[config.mk]
export PLATFORM = asap7
export DESIGN_NAME = rx_comma_align
export DESIGN_NICKNAME = d
export VERILOG_FILES = /design/src/rtl/rx_comma_align.sv
export SDC_FILE = /design/constraint.sdc
export NUM_CORES = 1
export LEC_CHECK = 0
export ABC_CLOCK_PERIOD_IN_PS = 587
export BUFFER_PORTS_ARGS = -buffer_cell BUFx2_ASAP7_75t_R
export CAP_MARGIN = 20
export CORE_MARGIN = 3
export CORE_UTILIZATION = 49
export CORNER = BC
export DETAILED_ROUTE_END_ITERATION = 7
export PLACE_DENSITY_LB_ADDON = 0.05
export SLEW_MARGIN = 5
export SYNTH_ARGS = -nofsm -noshare
export SYNTH_HDL_FRONTEND = slang
export SYNTH_SLANG_ARGS = --single-unit
[constraint.sdc]
# times in ps, capacitances in fF
create_clock -name clk -period 587 [get_ports clk]
set_input_delay 146.75 -clock clk [delete_from_list [all_inputs] [get_ports clk]]
set_output_delay 146.75 -clock clk [all_outputs]
set_load 10 [all_outputs]
[src/rtl/rx_comma_align.sv]
// Receive-path comma aligner: searches all ten bit offsets of the deserialized
// stream for K28.5, locks after repeated agreement and emits aligned symbols.
module rx_comma_align #(
    parameter int LOCK_CNT = 4,
    parameter int LOSS_CNT = 4
) (
    input  logic       clk,
    input  logic       rst_n,
    input  logic       rx_valid,
    input  logic [9:0] rx_data,
    input  logic       realign,
    output logic       aligned_valid,
    output logic [9:0] aligned_data,
    output logic       comma_det,
    output logic       aligned,
    output logic [3:0] offset
);
    // state  | meaning
    // HUNT   | no candidate; waiting for any K28.5
    // VERIFY | counting consecutive K28.5 at offset cand
    // LOCKED | boundary fixed at offset; emitting symbols
    typedef enum logic [1:0] {HUNT, VERIFY, LOCKED} state_t;

    localparam logic [9:0] K28_5_NEG = 10'b0011111010;
    localparam logic [9:0] K28_5_POS = 10'b1100000101;
    localparam logic [3:0] LOCK_TC   = 4'(LOCK_CNT);
    localparam logic [3:0] LOSS_TC   = 4'(LOSS_CNT);

    state_t      state;
    state_t      nxt_state;
    logic [9:0]  prev;
    logic [3:0]  cnt;
    logic [3:0]  miscnt;
    logic [3:0]  cand;
    logic [3:0]  nxt_cnt;
    logic [3:0]  nxt_miscnt;
    logic [3:0]  nxt_cand;
    logic [3:0]  nxt_offset;
    logic [3:0]  cnt_inc;
    logic [3:0]  miscnt_inc;
    logic [18:0] window;
    logic [9:0]  cands [16];
    logic [15:0] hit;
    logic        any_hit;
    logic [3:0]  first_hit;
    logic        emit;

    // rx_data[0] only ever lands in prev, so it never reaches a candidate
    assign window = {prev, rx_data[9:1]};

    for (genvar g = 0; g < 16; g++) begin : g_cand
        if (g < 10) begin : g_live
            assign cands[g] = window[18-g -: 10];
            assign hit[g]   = (cands[g] == K28_5_NEG) || (cands[g] == K28_5_POS);
        end else begin : g_pad
            assign cands[g] = '0;
            assign hit[g]   = 1'b0;
        end
    end

    always_comb begin
        first_hit = '0;
        for (int o = 9; o >= 0; o--) begin
            if (hit[o]) first_hit = 4'(o);
        end
    end

    assign any_hit    = |hit;
    assign cnt_inc    = (cnt == 4'd15) ? cnt : cnt + 4'd1;
    assign miscnt_inc = (miscnt == 4'd15) ? miscnt : miscnt + 4'd1;

    always_comb begin
        nxt_state  = state;
        nxt_cnt    = cnt;
        nxt_miscnt = miscnt;
        nxt_cand   = cand;
        nxt_offset = offset;
        if (realign) begin
            nxt_state  = HUNT;
            nxt_cnt    = '0;
            nxt_miscnt = '0;
        end else if (rx_valid) begin
            case (state)
                HUNT: begin
                    if (any_hit) begin
                        nxt_cand = first_hit;
                        nxt_cnt  = 4'd1;
                        if (LOCK_TC <= 4'd1) begin
                            nxt_state  = LOCKED;
                            nxt_offset = first_hit;
                            nxt_miscnt = '0;
                        end else begin
                            nxt_state = VERIFY;
                        end
                    end
                end
                VERIFY: begin
                    if (hit[cand]) begin
                        nxt_cnt = cnt_inc;
                        if (cnt_inc >= LOCK_TC) begin
                            nxt_state  = LOCKED;
                            nxt_offset = cand;
                            nxt_miscnt = '0;
                        end
                    end else if (any_hit) begin
                        nxt_cand = first_hit;
                        nxt_cnt  = 4'd1;
                    end else begin
                        nxt_state = HUNT;
                        nxt_cnt   = '0;
                    end
                end
                LOCKED: begin
                    if (hit[offset]) begin
                        nxt_miscnt = '0;
                    end else if (any_hit) begin
                        nxt_miscnt = miscnt_inc;
                        // the comma that breaks lock is not reused as a candidate
                        if (miscnt_inc >= LOSS_TC) begin
                            nxt_state  = HUNT;
                            nxt_cnt    = '0;
                            nxt_miscnt = '0;
                        end
                    end
                end
                default: begin
                    nxt_state = HUNT;
                    nxt_cnt   = '0;
                end
            endcase
        end
    end

    assign emit = rx_valid && !realign && (nxt_state == LOCKED);

    always_ff @(posedge clk) begin
        if (!rst_n) begin
            state         <= HUNT;
            prev          <= '0;
            cnt           <= '0;
            miscnt        <= '0;
            cand          <= '0;
            offset        <= '0;
            aligned       <= 1'b0;
            aligned_valid <= 1'b0;
            aligned_data  <= '0;
            comma_det     <= 1'b0;
        end else begin
            state         <= nxt_state;
            cnt           <= nxt_cnt;
            miscnt        <= nxt_miscnt;
            cand          <= nxt_cand;
            offset        <= nxt_offset;
            aligned       <= (nxt_state == LOCKED);
            aligned_valid <= emit;
            comma_det     <= emit && hit[nxt_offset];
            if (rx_valid) prev <= rx_data;
            if (emit) aligned_data <= cands[nxt_offset];
        end
    end
endmodule

* Word-level counts from Yosys, hierarchy flattened
Cells that the tools add are included.
Operators by class: add/subtract/negate cells 2, multiply operators 0, divide/modulo/power cells 0, magnitude comparators 6, eq/ne operators 33, shifts and indexed selects 0, multiplexer cells 52, bitwise logic cells 3, reduce and logical (&&, ||, !) cells 22
Operator list (count):
- 4-bit two-way mux | 29
- 10-bit == test (second input constant) | 10
- 10-bit by 8-bit == test with 1-bit output (second input constant) | 10
- 10-bit binary-select mux with 4-bit select | 1
- 10-bit two-way mux | 2
- 2-bit two-way mux | 9
- 4-bit one-hot mux with 2 select lines | 2
- 4-bit by 5-bit < comparator with 1-bit output (second input constant) | 3
- 2-bit inequality test (second input constant) | 7
- 1-bit binary-select mux with 4-bit select | 3
- 4-bit one-hot mux with 3 select lines | 1
- 1-bit logical OR | 10
- 5-bit AND reduction | 2
- 10-bit OR reduction | 1
- 4-bit by 1-bit adder with 4-bit output (second input constant) | 2
- 4-bit == test (second input constant) | 2
- 4-bit by 3-bit >= comparator with 1-bit output (second input constant) | 2
- 2-bit one-hot mux with 3 select lines | 1
- 5-bit >= comparator (second input constant) | 1
- 4-bit NOT with 5-bit output | 1
- 2-bit == test (second input constant) | 2
- 1-bit two-way mux | 4
- 4-bit AND reduction | 1
- 2-bit nonzero test | 2
- 7 further kinds | 10
Storage, ports and cells: flip-flop bits (word level) 41, latch bits 0, bits in writable memories 0, ROM bits 0, input bits 14, output and inout port bits 17, logic and storage cells 128, memories kept 0

* Depth between registers and ports, before layout
Gate-level depths: netlist of the first run.
depth after elaboration 15, mapped depth 15, gate-level depth less buffers 11

* Worst setup path after synthesis of the first run
Ideal clock, no wire load.
path kind input-to-reg, from input port rx_data[5], to register aligned_data[9], setup time 15.2 ps, arrival time 425.1 ps, data required time 571.8 ps, slack 146.7 ps, stages on the path 14, path buffers 3, cells stage by stage BUFx3 > INVx1 > OR4x1 > OR4x1 > AO32x1 > AO21x1 > BUFx3 > AOI21x1 > OAI21x1 > BUFx3 > AO21x1 > AOI22x1 > OA211x2 > OA211x2
Between the ends: longest elaborated chain between the ends 12, elaborated cells between the ends (all ways) 38, those cells by class eq/ne (11); mux (19); bitwise (1); reduce/logical (7)
Ends and longest elaborated chain:
- start: declaration | line 10 | input logic [9:0] rx_data,
- 10-bit by 8-bit == test with 1-bit output / 10-bit == test (equally long branches) | line 54 | assign hit[g] = (cands[g] == K28_5_NEG) || (cands[g] == K28_5_POS);
- 1-bit logical OR | line 54
- 1-bit binary-select mux with 4-bit select | line 98 | if (hit[cand]) begin
- 1-bit two-way mux (implied by the code) | line 98
- 4-bit two-way mux | line 98
- 4-bit two-way mux | line 83 | case (state)
- 4-bit two-way mux | line 82 | end else if (rx_valid) begin
- 4-bit two-way mux | line 78 | if (realign) begin
- 4-bit NOT with 5-bit output (implied by the code) | line 158 | if (emit) aligned_data <= cands[nxt_offset];
- 10-bit binary-select mux with 4-bit select | line 158
- 10-bit two-way mux (implied by the code) (2 in a row) | line 158
- end signal: assignment | line 158
- end: declaration | line 13 | output logic [9:0] aligned_data,
Several ways; a longest one is shown, not always the timed one. The select of a mux whose other input is x is not followed. A chain may end at the register's enable or synchronous reset.

* Final worst setup path of the first run
from input port rx_data[9], to register aligned_data[3]
The elaborated chain is that of the path after synthesis.

==> results of run 1 <==
[cell usage after synthesis (11+ instances only)]
library cell / n / area, um2
OAI21x1: 11 / 1.28
OA21x2: 18 / 1.84
INVx1: 46 / 2.01
NOR2x1: 14 / 1.22
BUFx3: 13 / 1.14
AND3x1: 26 / 2.27
OR3x1: 18 / 1.57
NAND2x1: 47 / 4.11
BUFx2: 20 / 1.46
OA211x2: 39 / 4.55
OR2x2: 12 / 1.05
AND2x2: 44 / 3.85
AO32x1: 12 / 1.40
AO21x1: 34 / 2.97
DFFHQNx1: 39 / 11.4
[per-stage QoR]
| step | setup WS, ps | hold slack, ps |
|---|---|---|
| 2_1_floorplan | 147 | 49.8 |
| 3_3_place_gp | 68.0 | 51.3 |
| 3_5_place_dp | 59.7 | 51.5 |
| 4_1_cts | 112 | 51.7 |
| 5_1_grt | 95.2 | 53.7 |
| 6_report | 105 | 52.1 |
[worst max-delay path by stage]
| stage | startpoint | to | slack, ps | cells after the start |
|---|---|---|---|---|
| finish | rx_data[9] | aligned_data[3] | 105 | 12 |
| global route | rx_data[9] | aligned_data[3] | 95 | 12 |
| CTS | rx_data[9] | aligned_data[3] | 112 | 12 |
| detailed placement | rx_data[9] | aligned_data[3] | 60 | 12 |
| global placement | rx_data[9] | aligned_data[3] | 68 | 12 |
| floorplan | rx_data[5] | aligned_data[9] | 147 | 14 |
[report_power, final]
group	internal, mW	total (mW)	switching (mW)
registers	0.103	0.110	0.00684
logic	0.0175	0.0441	0.0266
clock network	0.0342	0.0728	0.0386
[kinds of logic after synthesis]
family | Yosys count | synth area share [%]
compound gates | 173 | 38.1
flops | 39 | 20.2
buf+inv | 84 | 9.26
simple gates | 196 | 32.4
[worst max-delay path: stages]
cell     delay [ps]
BUFx2            25
INVx1            27
AND5x1           26
AO32x1           37
AOI22x1          16
AO21x1           40
AO211x2          40
OAI21x1          50
NAND2x1          51
OAI22x1          14
OA211x2          24
OR3x1            19
[layer usage]
layer	wire length [um]	vias to the layer above	part of all wire (%)
M7	0	-	0
M6	0	0	0
M5	31	0	2.2
M4	139	41	9.9
M3	660	291	47
M2	570	2573	41
M1	-	1810	-
[cell type report]
class / instances / area (um2) / area share, %
multi-input combinational: 369 / 39.8 / 67.9
timing repair buffer: 31 / 2.27 / 3.88
inverter: 47 / 2.07 / 3.53
clock buffer: 6 / 0.744 / 1.27
clock inverter: 2 / 0.175 / 0.298
sequential: 39 / 11.4 / 19.4
tap: 76 / 2.22 / 3.78
[flip-flops by register name, indices dropped and copies added (netlist names)]
register       flops
comma_det          1
prev              10
aligned_data      10
aligned_valid      1
offset             4
miscnt             2
state              2
aligned            1
cnt                4
cand               4
==> results.md, run 1 <==
* Post-CTS setup repair buffer count at 0
* WL/cell at between 2 and 2.5 um
* CTS Sinks at 39
* Clock latency on the worst-skew pair at around 45 ps
* Critical R2R Launch: prev[0]
* Commonest non-fill, non-tap cell in the layout: NAND2x1
* Max Root-Sink Buffers at 2
* Hold EP: miscnt[1]
* GR M3 Demand/Resource at between 10% and 20%
* Fin crit share at between 80% and 90%
* Max-Slew Margin vs Limit at a little under three fifths
* Post_cts resized at 0
* GRT Total Usage at 5.88%
* Setup violators final at 0
* Ant. Diodes at 0
* Max Cap Violations at 0
* Core ar. at between 100 and 150 um2
* Hold-fix buffers at CTS at 0
* Finished Cell Area at ~59 um2
* Synthesis warning total at 1
* Power Total at ~0.23 mW
* Via density at roughly 8.3
* Clock Root Buffer: BUFx4
* Share of cells above drive strength 1 at 34.8%
* CTS tree: done
* TNS Setup at 0 ps
* Num CTS Buffers at 5
* DRC viols at 0
* Initial Utilization at slightly above 50%
* Syn Area/Cell at between 0.1 and 0.15 um2
* Worst-margin pin slew at around 140 ps
* Hold WC Path Type: register to register
* Worst EP required at around 630 ps
* GRT Residual Overflow at 0
* Most frequent cells in the layout: NAND2x1 (47), INVx1 (46), AND2x2 (44)
* Largest fanout on the critical path at 24
* Final std cells w/o fill at 570
* # rows at 38
* GRT M2 Usage at roughly 14%
* Asr flop ratio synth at 0%
* H-tree depth at 2
* Mapped Nets at 506
* First-pass GRT wire length at ~2200 um
* Grt peak-use layer: M2
* Cells after DPL at ~560
* R2R setup slack at 148 ps
* PwrDens at between 3000 and 4000 nW/um2
* RSZ-0062 raised after global routing: no
* Hold depth at 2
* I/O pins at 31
* Yosys reg bits at 39
* Iter 0 DRT Violations at between 100 and 150
* Vias at around 4.7k
* CP Capture Type: register
* IO Port Bufs at 30
* Final hold viol count at 0
* Worst Min Path Start: miscnt[1]
* Drt first pass iters at 4
* Clock-pin slew on the worst setup and hold paths at 20 ps
* Critical R2R Capture: aligned_data[3]
* ANT nets after route at 0
* # fillers at roughly 600
* Count of cell types in the netlist at 38
* DPL Wire Length at around 1100 um
* Register area share after synthesis at between 20% and 30%
* Startpoint class of the critical path: input port
* Fin Clk Skew at just over 3 ps
* Syn Inst Count at 492
* Area of the mapped netlist at between 50 and 60 um2
* Width of the die at 16.7 um
* Area after DPL at slightly below 60 um2
* Fin crit period at between 400 and 500 ps
* Area Overhead vs Synth at 4.01%
* RD Place Congestion at ~0.6
* Status: finished, final reports clean
* GR Util M4 at under 10%
* Fmax at around 2100 MHz
* Die area at 280 um2
* Largest net degree at the start of global routing at 29
* Routed WL at 1400 um
* Vias in the first global route at approximately 4.0k
* Final Max Slew Viols at 0
* R2R depth at 11
* Final layout net count at approximately 500
* Chip height at 16.7 um
* Worst endpoint data arrival time at around 520 ps
* Worst setup path class: input port to register
* Peak supply drop at around 2600 uV
* LEAKAGE at 39.3 nW
* Synth Flop Type: DFFHQNx1
* Post-layout util at between 50% and 60%
(Power assumes the default switching activity.)
==> run 2, diff against run 1 <==
ABC_CLOCK_PERIOD_IN_PS = 410   (was 587)
clock period = 410 ps   (was 587 ps; I/O delays follow)
==> run 2 against run 1 <==
Net effect: register-to-register slack lost 100 ps; sequential power grew 42%; power grew 46%; final cell count grew 8.8%; die area is the same; via count grew 2.2%; non-clock buffer count grew 50; final area grew 8.2%; critical endpoint is now aligned_data[9]; largest cell class unchanged.
==> results.md, run 2 (synthesis results as in run 1) <==
* H-tree depth at 2
* Startpoint class of the critical path: input port
* Fmax at 2720 MHz
* Core ar. at 110 um2
* Final layout net count at 557
* Post_cts resized at 0
* Iter 0 DRT Violations at 101
* Final hold viol count at 0
* Chip height at between 15 and 20 um
* Peak supply drop at around 3200 uV
* CP max-delay cell: AO211x2
* Clock-pin slew on the worst setup and hold paths at 18 ps
* Status: finished, final reports clean
* Fin Clk Skew at around 3.3 ps
* GRT Residual Overflow at 0
* I/O pins at 31
* Worst setup path class: input port to register
* Share of cells above drive strength 1 at approximately 41%
* Crit path largest cell delay at between 30 and 40 ps
* Largest net degree at the start of global routing at 29
* Post-CTS setup repair buffer count at 0
* GRT Total Usage at slightly below 6%
* Clock Root Buffer: BUFx4
* Hold-fix buffers at CTS at 0
* TNS Setup at 0 ps
* Num CTS Buffers at 5
* Setup violators final at 0
* Max-Slew Margin vs Limit at 73.3%
* Width of the die at about 17 um
* CP Capture Type: register
* DPL Wire Length at between 1000 and 1500 um
* Vias in the first global route at between 4k and 5k
* Crit-path cells: BUFx2 -> INVx1 -> AND5x1 -> AO32x1 -> AOI22x1 -> AO21x1 -> AO211x2 -> OAI21x1 -> BUFx3 -> OA21x2 -> AO32x1 -> OA211x2 -> OA211x2
* CTS tree: done
* Vias at just under 5k
* Worst EP required at approximately 450 ps
* Via density at between 7 and 8
* Routed WL at 1410 um
* PwrDens at 5210 nW/um2
* First-pass GRT wire length at 2190 um
* Worst endpoint data arrival time at slightly above 400 ps
* IO Port Bufs at 30
* Power Total at about 0.33 mW
* DRC viols at 0
* Hold WC Path Type: register to register
* Most frequent cells in the layout: NAND2x1 (47), INVx1 (46), AND2x2 (44), BUFx3 (44)
* LEAKAGE at about 46 nW
* Max Cap Violations at 0
* # rows at 38
* Largest registers: aligned_data x10, prev x10
* RSZ-0062 raised after global routing: no
* Worst-margin pin slew at roughly 85 ps
* CTS Sinks at 39
* Fin crit share at between 80% and 90%
* Max Root-Sink Buffers at 2
* Largest fanout on the critical path at 9
* WL/cell at approximately 2.3 um
* Drt first pass iters at 4
* ANT nets after route at 0
* Initial Utilization at 51.4%
* Clock latency on the worst-skew pair at 43 ps
* Die area at ~280 um2
* Fin crit period at ~370 ps
* Final Max Slew Viols at 0
* Commonest non-fill, non-tap cell in the layout: NAND2x1
* Area Overhead vs Synth at 12.5%
* Ant. Diodes at 0
* RD Place Congestion at 0.596
## run 2: changes by cell type in the layout (fill, tap and decap cells not counted)
cell    previous run  this run
INVx5              1         0
BUFx6f             0         7
BUFx4f             0         1
BUFx3              1        44
## run 2: critical path, delay by kind of cell
kind                   cells  cell delay (ps)
AO/OA/AOI/OAI              9              211
buffers and inverters      3               65
AND/OR/NAND/NOR            1               24
## run 2: power breakdown
part / total, mW / leakage, nW / switching (mW) / internal [mW]
sequential: 0.156 / 6.37 / 0.00830 / 0.148
combinational: 0.0712 / 38.8 / 0.0408 / 0.0305
clock: 0.103 / 0.745 / 0.0502 / 0.0528
## run 2: layer usage
metal  part of all wire [%]  vias to the layer above  track usage [%]  routed length (um)
M7                        0                        -                0                   0
M6                        0                        0                0                   0
M5                      1.1                        0            0.787                  16
M4                      9.3                       33             1.41                 130
M3                       50                      297             12.2                 700
M2                       40                     2581             13.5                 558
M1                        -                     1910                -                   -
## run 2: metrics by stage
stage	std cells	instance area, um2	setup slack, ps	utilization (%)	hold WS (ps)
floorplan	492	56.4	14.0	-	49.8
CTS	620	63.4	49.6	57.8	52.3
finish	620	63.4	41.8	57.8	52.2
global route	620	63.4	35.6	57.8	53.8
detailed placement	612	62.5	-2.80	57.0	51.2
global placement	612	62.5	-1.68	57.0	51.7
## run 2: layout make-up
class                   count  area (um2)
fillers                   624        46.3
clock buffers               7       0.860
flip-flops and latches     39        11.4
well taps                  76        2.22
multi-input cells         369        39.8
clock inverters             1      0.0729
repair buffers             81        7.06
inverters                  47        2.07
## run 2: worst paths after layout
kind,from,to,slack [ps],cells past startpoint
setup / recovery,rx_data[9],aligned_data[9],42,13
hold / removal,miscnt[1],miscnt[1],52,2
setup reg to reg,prev[1],aligned_data[9],46,12
hold reg to reg,miscnt[1],miscnt[1],52,2
